--- config.mk ---
export PLATFORM = ihp-sg13g2
export DESIGN_NAME = arch_reg_rename
export DESIGN_NICKNAME = d
export VERILOG_FILES = /design/src/rtl/arch_reg_rename_pkg.sv /design/src/rtl/arch_reg_read_mux.sv /design/src/rtl/arch_reg_rename.sv
export SDC_FILE = /design/constraint.sdc
export NUM_CORES = 2
export LEC_CHECK = 0
export BUFFER_PORTS_ARGS = -buffer_cell sg13g2_buf_2
export CORE_MARGIN = 30
export CORE_UTILIZATION = 40
export CTS_BUF_LIST = sg13g2_buf_2 sg13g2_buf_4 sg13g2_buf_8
export DETAILED_ROUTE_END_ITERATION = 8
export PLACE_DENSITY = 0.54
export SLEW_MARGIN = 20
export SYNTH_ARGS = -nofsm -noshare
export SYNTH_HDL_FRONTEND = slang
export SYNTH_SLANG_ARGS = --single-unit
--- constraint.sdc ---
create_clock -name clk -period 3.2 [get_ports clk]
set_input_delay 0.64 -clock clk [delete_from_list [all_inputs] [get_ports clk]]
set_output_delay 0.64 -clock clk [all_outputs]
set_load 0.01 [all_outputs]
--- src/rtl/arch_reg_rename_pkg.sv ---
// arch_reg_rename_pkg: shared widths and bundles for the register file and rename table
package arch_reg_rename_pkg;
  localparam int REG_WIDTH = 5;
  localparam int ROB_WIDTH = 4;
  localparam int DATA_WIDTH = 32;
  localparam int NUM_REGS = 2 ** REG_WIDTH;
  typedef struct packed {
    logic                 busy;
    logic [ROB_WIDTH-1:0] tag;
  } reg_status_t;
  typedef struct packed {
    logic                  valid;
    logic [ROB_WIDTH-1:0]  tag;
    logic [DATA_WIDTH-1:0] data;
  } operand_t;
endpackage

--- src/rtl/arch_reg_read_mux.sv ---
// arch_reg_read_mux: resolves one operand to a value (zero reg, register, ROB, CDB) or a pending tag
module arch_reg_read_mux
  import arch_reg_rename_pkg::*;
(
  input  logic                  is_zero,
  input  reg_status_t           status,
  input  logic [DATA_WIDTH-1:0] reg_data,
  input  logic                  rob_valid,
  input  logic [DATA_WIDTH-1:0] rob_data,
  input  logic                  cdb_valid,
  input  logic [ROB_WIDTH-1:0]  cdb_tag,
  input  logic [DATA_WIDTH-1:0] cdb_data,
  output operand_t              op
);
  logic cdb_hit;
  assign cdb_hit = cdb_valid && cdb_tag == status.tag;
  assign op.valid = is_zero || !status.busy || rob_valid || cdb_hit;
  assign op.tag = status.tag;
  assign op.data = is_zero      ? '0 :
                   !status.busy ? reg_data :
                   rob_valid    ? rob_data :
                   cdb_hit      ? cdb_data : '0;
endmodule

--- src/rtl/arch_reg_rename.sv ---
// arch_reg_rename: architectural register file with rename status and ROB/CDB operand bypass
module arch_reg_rename
  import arch_reg_rename_pkg::*;
#(
  parameter int N_READ = 2,
  parameter bit HAS_ZERO = 1'b1
) (
  input  logic                  clk,
  input  logic                  reset_n,
  input  logic                  flush,
  input  logic [REG_WIDTH-1:0]  rd_num    [N_READ],
  output logic                  rd_valid  [N_READ],
  output logic [ROB_WIDTH-1:0]  rd_tag    [N_READ],
  output logic [DATA_WIDTH-1:0] rd_data   [N_READ],
  output logic [ROB_WIDTH-1:0]  rob_tag   [N_READ],
  input  logic                  rob_valid [N_READ],
  input  logic [DATA_WIDTH-1:0] rob_data  [N_READ],
  input  logic                  cdb_valid,
  input  logic [ROB_WIDTH-1:0]  cdb_tag,
  input  logic [DATA_WIDTH-1:0] cdb_data,
  input  logic                  issue,
  input  logic                  issue_dest_we,
  input  logic [REG_WIDTH-1:0]  issue_dest,
  input  logic [ROB_WIDTH-1:0]  issue_tag,
  input  logic                  commit,
  input  logic [REG_WIDTH-1:0]  commit_arch_num,
  input  logic [ROB_WIDTH-1:0]  commit_tag,
  input  logic [DATA_WIDTH-1:0] commit_data
);
  logic [DATA_WIDTH-1:0] data [NUM_REGS];
  reg_status_t status [NUM_REGS];
  logic issue_ok, commit_ok;
  assign issue_ok = issue && issue_dest_we && !flush && !(HAS_ZERO && issue_dest == '0);
  assign commit_ok = commit && !(HAS_ZERO && commit_arch_num == '0);
  // Later assignments win: issue overrides the commit's busy clear on the same register.
  always_ff @(posedge clk or negedge reset_n) begin
    if (!reset_n) begin
      for (int i = 0; i < NUM_REGS; i++) begin
        data[i] <= '0;
        status[i] <= '0;
      end
    end else begin
      if (commit_ok) begin
        data[commit_arch_num] <= commit_data;
        if (status[commit_arch_num].tag == commit_tag) status[commit_arch_num].busy <= 1'b0;
      end
      if (flush) begin
        for (int i = 0; i < NUM_REGS; i++) status[i].busy <= 1'b0;
      end else if (issue_ok) begin
        status[issue_dest] <= '{busy: 1'b1, tag: issue_tag};
      end
    end
  end
  for (genvar g = 0; g < N_READ; g++) begin : g_rd
    operand_t op;
    arch_reg_read_mux u_mux (
      .is_zero   (HAS_ZERO && rd_num[g] == '0),
      .status    (status[rd_num[g]]),
      .reg_data  (data[rd_num[g]]),
      .rob_valid (rob_valid[g]),
      .rob_data  (rob_data[g]),
      .cdb_valid (cdb_valid),
      .cdb_tag   (cdb_tag),
      .cdb_data  (cdb_data),
      .op        (op)
    );
    assign rd_valid[g] = op.valid;
    assign rd_tag[g] = op.tag;
    assign rd_data[g] = op.data;
    assign rob_tag[g] = op.tag;
  end
endmodule

======== Yosys cells after proc, flatten, opt, wreduce, memory -nomap -nowiden ========
Index checks and enable logic that the tools add are counted.
word-level totals
  bits in read-only memories .............. 0
  RAM bits ................................ 0
  register bits after elaboration ......... 1,184
  latch bits .............................. 0
  memories ................................ 0
  output and inout bits ................... 82
  word-level logic and storage cells ...... 231
  input bits .............................. 169
operators by class
  multipliers ............................. 0
  bitwise logic cells ..................... 4
  reduce and logical (&&, ||, !) cells .... 23
  eq/ne operators ......................... 3
  multiplexer cells ....................... 99
  div/mod/pow operators ................... 0
  shifts and indexed selects .............. 0
  $add $sub $neg .......................... 0
  magnitude comparators ................... 6
operators by type and width
  cell                number
  $bwmux 1024         1
  $mux 160            3
  $mux 32             13
  $bmux 32 s5         2
  $bwmux 160          2
  $demux 32 s5        1
  $mux 4              34
  $bmux 5 s5          3
  $demux 5 s5         2
  $mux 1              32
  $mux 5              6
  $ge 6x6->1 const B  4
  $not 5->6           4
  $logic_not 5->1     4
  $eq 4x4->1          3
  $lt 6x1->1 const B  2
  $logic_and 1x1->1   8
  $logic_or 1x1->1    6
  $logic_not 1->1     5

======== Logic depth before layout (Yosys ltp) ========
  word-level depth ........................ 11
  mapped depth ............................ 14
  gate-level depth less buffers ........... 8

======== By module ========
A second synthesis with hierarchy kept.
second synthesis, totals
  cells, all modules ...................... 4,817
  area total of the unflattened synthesis .. 121,834.2 um2
modules (own cells, without submodules)
  module             cells each  area each (um2)  sequential area each (um2)  instances
  arch_reg_rename    4,341       116,365.6        56,239.1                    1
  arch_reg_read_mux  238         2,734.3          0.0                         2

======== Worst setup path after synthesis ========
No wires, ideal clock.
  kind .................................... input port to output port
  from .................................... input port rd_num[7] (netlist name)
  to ...................................... output port rd_data[32] (netlist name)
  arrival ................................. 2,210 ps
  stages on the path ...................... 13
  path slack .............................. 350 ps
  data required time ...................... 2,560 ps
  path buffers ............................ 5
  cell sequence ........................... buf_16 buf_16 mux2_1 mux4_1 a22oi_1 nand4_1 xor2_1 nor4_2 buf_8 and2_2 buf_8 buf_16 a21o_1
RTL lines
  item         line                   source
  from (decl)  arch_reg_rename.sv:11  input logic [REG_WIDTH-1:0] rd_num [N_READ],
  to (decl)    arch_reg_rename.sv:14  output logic [DATA_WIDTH-1:0] rd_data [N_READ],

==> Implementation_results.wiki <==
{| class="wikitable"
! Metric !! Value
|-
| Total routing resource utilization after global routing || 11.16%
|-
| Number of cells on the worst reg-to-reg path || 10
|-
| Area growth from synthesis to final layout || 10.14%
|-
| Via/cell ratio || 7.837
|-
| Max FO, Critical Path || 8
|-
| Power per cell area || 297.2 nW/um2
|-
| Class of the most critical setup path || in2out
|-
| Data required, critical path || between 2000 and 3000 ps
|-
| Critical path data arrival time || 2950 ps
|-
| Part of the Yosys area used for sequential elements || 47.33%
|-
| Sum of overflow across all layers after global routing || 0
|-
| Normalized max-slew margin || approximately 69%
|-
| Total number of tap cells || 0
|-
| Final Critical Period || roughly 3600 ps
|-
| Wire length of the first global-routing pass || between 400000 and 500000 um
|-
| Weighted congestion at the end of routability-driven global placement || about 0.56
|-
| Flop-to-flop setup slack || 1110 ps
|-
| Class of the most critical hold timing path || reg2reg
|-
| WL/cell || 57.34 um
|-
| Post-route clock period utilization || 112.1%
|-
| Instance count of the mapped netlist || 4736
|-
| Clock skew || 24.62 ps
|-
| Num CTS Buffers || 193
|-
| Area post-placement || 125100 um2
|-
| Total nets after synthesis || 4905
|-
| Die area || 366100 um2
|-
| Final worst slack || -386.4 ps
|-
| Number of distinct standard cells referenced by the synthesized netlist || 35
|-
| Final-stage net count || 5870
|-
| Unrepaired setup endpoints after global routing || yes
|-
| Count of input and output buffers || 250
|-
| Final-report hold violation count || 0
|-
| Clock tree from TritonCTS || built
|-
| Maximum vdd ir drop || 5350 uV
|-
| Critical R2R Launch || status[115]
|-
| Synth warn || 1
|-
| Core Region || around 300000 um2
|-
| Share of final-layout standard cells stronger than drive strength 1 || 14.88%
|-
| Source of the worst hold timing path || status[159]
|-
| Number of hold buffers added after CTS || 0
|-
| Hold_ws || 295.8 ps
|-
| Clk pin slew, worst setup/hold paths || 30 ps
|-
| Total standard cell area after synthesis || 118800 um2
|-
| Deepest level of the CTS H-tree || 5
|-
| Post-route DRC || 0
|-
| Master cell of the clock root buffer || buf_8
|-
| Maximum clock path buffer count || 4
|-
| Top achievable clock speed || 278.8 MHz
|-
| Pre-CTS setup slack || -579.2 ps
|-
| Vertical die dimension || 605.0 um
|-
| Setup violators final || 66
|-
| Leakage power || 11260 nW
|-
| DP HPWL || 250300 um
|-
| Most area-consuming cells after synthesis || dfrbpq_1 (47%), mux2_1 (20%), mux4_1 (19%), buf_1 (1.9%), buf_2 (1.5%)
|-
| Number of optimization iterations in the first detailed-route pass || 5
|-
| Core occupancy in the finished layout || 44.17%
|-
| Number of flip-flops and latches in the synthesized netlist || 1148
|-
| Final-report max-slew violation count || 0
|-
| Least-Margin Pin Slew || 784.4 ps
|-
| Largest area contributor in the synthesized netlist || dfrbpq_1
|-
| Clock tree sinks || ~1100
|-
| Iteration-0 DRC Markers || 2713
|-
| Starting density of the core || roughly 40%
|-
| Fraction of synthesized cell area taken by the top area cell type || between 40% and 50%
|-
| Vias in the first global route || 47560
|-
| I/O pin count || 251
|-
| Total via count after detailed routing || between 40000 and 50000
|-
| Violations in the final reports || fanout limit, setup timing
|-
| Critical Path Start Type || input pin
|-
| Horizontal extent of the die || 605.0 um
|-
| Top library cells by usage in the layout, fill and taps aside || mux2_1 (1295), dfrbpq_1 (1135), buf_1 (769)
|-
| Syn Area/Cell || 25.09 um2
|-
| Critical path capture point type || output port
|-
| Antenna violations before repair || 5
|-
| Post-detailed-routing wire length || 327900 um
|-
| Status || complete, but fails checks
|-
| Pins over their fanout limit || 2
|-
| Worst skew pair latency || ~500 ps
|-
| Top flip-flop cell by instance count after synthesis || dfrbpq_1
|-
| Reg-to-reg critical path endpoint || status[139]
|-
| Pin count of the biggest net entering global routing || 17
|-
| Leading cell type in the layout, fill and taps excluded || mux2_1
|-
| Final non-filler cell area || 130900 um2
|-
| Count of filler cells inserted in the layout || 16610
|-
| Total negative slack for setup checks || -14000 ps
|-
| Max-capacitance violation count || 0
|-
| Number of instances on the worst hold path || 1
|-
| Post-route antenna net violation count || 0
|-
| Std cell rows || 144
|-
| WHS Endpoint || status[159]
|}
[repair_timing]
item	in CTS	in global routing
setup buffers	16	14
hold endpoints to repair	0	0
resized for setup	47	27
setup endpoints to repair	66	66
pin swaps	20	33
[synthesized netlist by cell type, types with 5 or more instances]
master and instances:
a21o_1 22, a21oi_1 192, a221oi_1 64, a22oi_1 105, and2_1 62, buf_1 308, buf_16 6, buf_2 197
buf_4 64, buf_8 38, dfrbpq_1 1148, inv_1 84, mux2_1 1297, mux4_1 597, nand2_1 48, nand2b_1 55
nand3_1 30, nand3b_1 10, nand4_1 41, nor2_1 90, nor2b_1 103, nor3_1 18, nor4_1 9, nor4_2 5
o21ai_1 111, or2_1 5, xor2_1 7
[stage by stage]
stage                     power (W)  cells
after floorplan             0.02800   4736
after global placement      0.03011   5481
after detailed placement    0.03015   5481
after CTS                   0.03877   5706
after global routing        0.03995   5718
final                       0.03889   5719
[worst max path at each step]
stage	from	to	slack (ps)	cells after the start
floorplan	rd_num[7]	rd_data[32]	350	13
global placement	rd_num[7]	rd_data[56]	-600	14
detailed placement	rd_num[7]	rd_data[56]	-580	15
CTS	rd_num[7]	rd_data[56]	-530	15
global route	rd_num[5]	rd_data[56]	-550	15
finish	rd_num[7]	rd_data[56]	-390	14
[area by class of cell]
type | count | area, um2 | area share [%]
inverter | 84 | 459.0 | 0.3508
clock buffer | 209 | 4930 | 3.767
clock inverter | 3 | 18.14 | 0.01386
sequential | 1148 | 56260 | 42.99
multi-input combinational | 2891 | 56020 | 42.80
antenna | 1 | 5.443 | 0.004159
timing repair buffer | 1383 | 13180 | 10.07
[state kept, by name, indices dropped and copies added (netlist names)]
register  cells
data        992
status      156
[kinds of logic (layout without fill, tap and decap cells)]
group | count (synthesis) | count (layout) | synth area share, %
mux | 1894 | 1894 | 38.95
simple gates | 492 | 492 | 3.761
xor+xnor | 11 | 11 | 0.1344
buf+inv | 697 | 1679 | 5.535
compound gates | 494 | 494 | 4.289
flops | 1148 | 1148 | 47.33
other cells | 0 | 1 | 0
[worst max-delay path, stage by stage]
cell and delay (ps):
buf_16 70, buf_4 90, buf_16 80, mux4_1 200, nand2b_1 80, nand3b_1 210, nand3_1 140, mux2_1 190
nor4_2 370, buf_8 200, nand3_1 290, buf_4 180, a22oi_1 80, buf_2 110
[report_power, final]
group          internal, W  total, W  switching (W)
Sequential          0.0227    0.0240        0.00133
Combinational      0.00370   0.00608        0.00238
Clock              0.00482   0.00878        0.00395
[per-layer routing]
| layer | wire, um | GRT usage, % | vias to the layer above |
|---|---|---|---|
| Metal4 | 7352 | 0.1816 | 19 |
| Metal3 | 162200 | 20.00 | 929 |
| Metal2 | 158300 | 24.82 | 22440 |
| Metal1 | - | - | 21430 |
| Metal5 | 121 | 0 | - |
No activity file was read; power rests on OpenSTA's default activity.
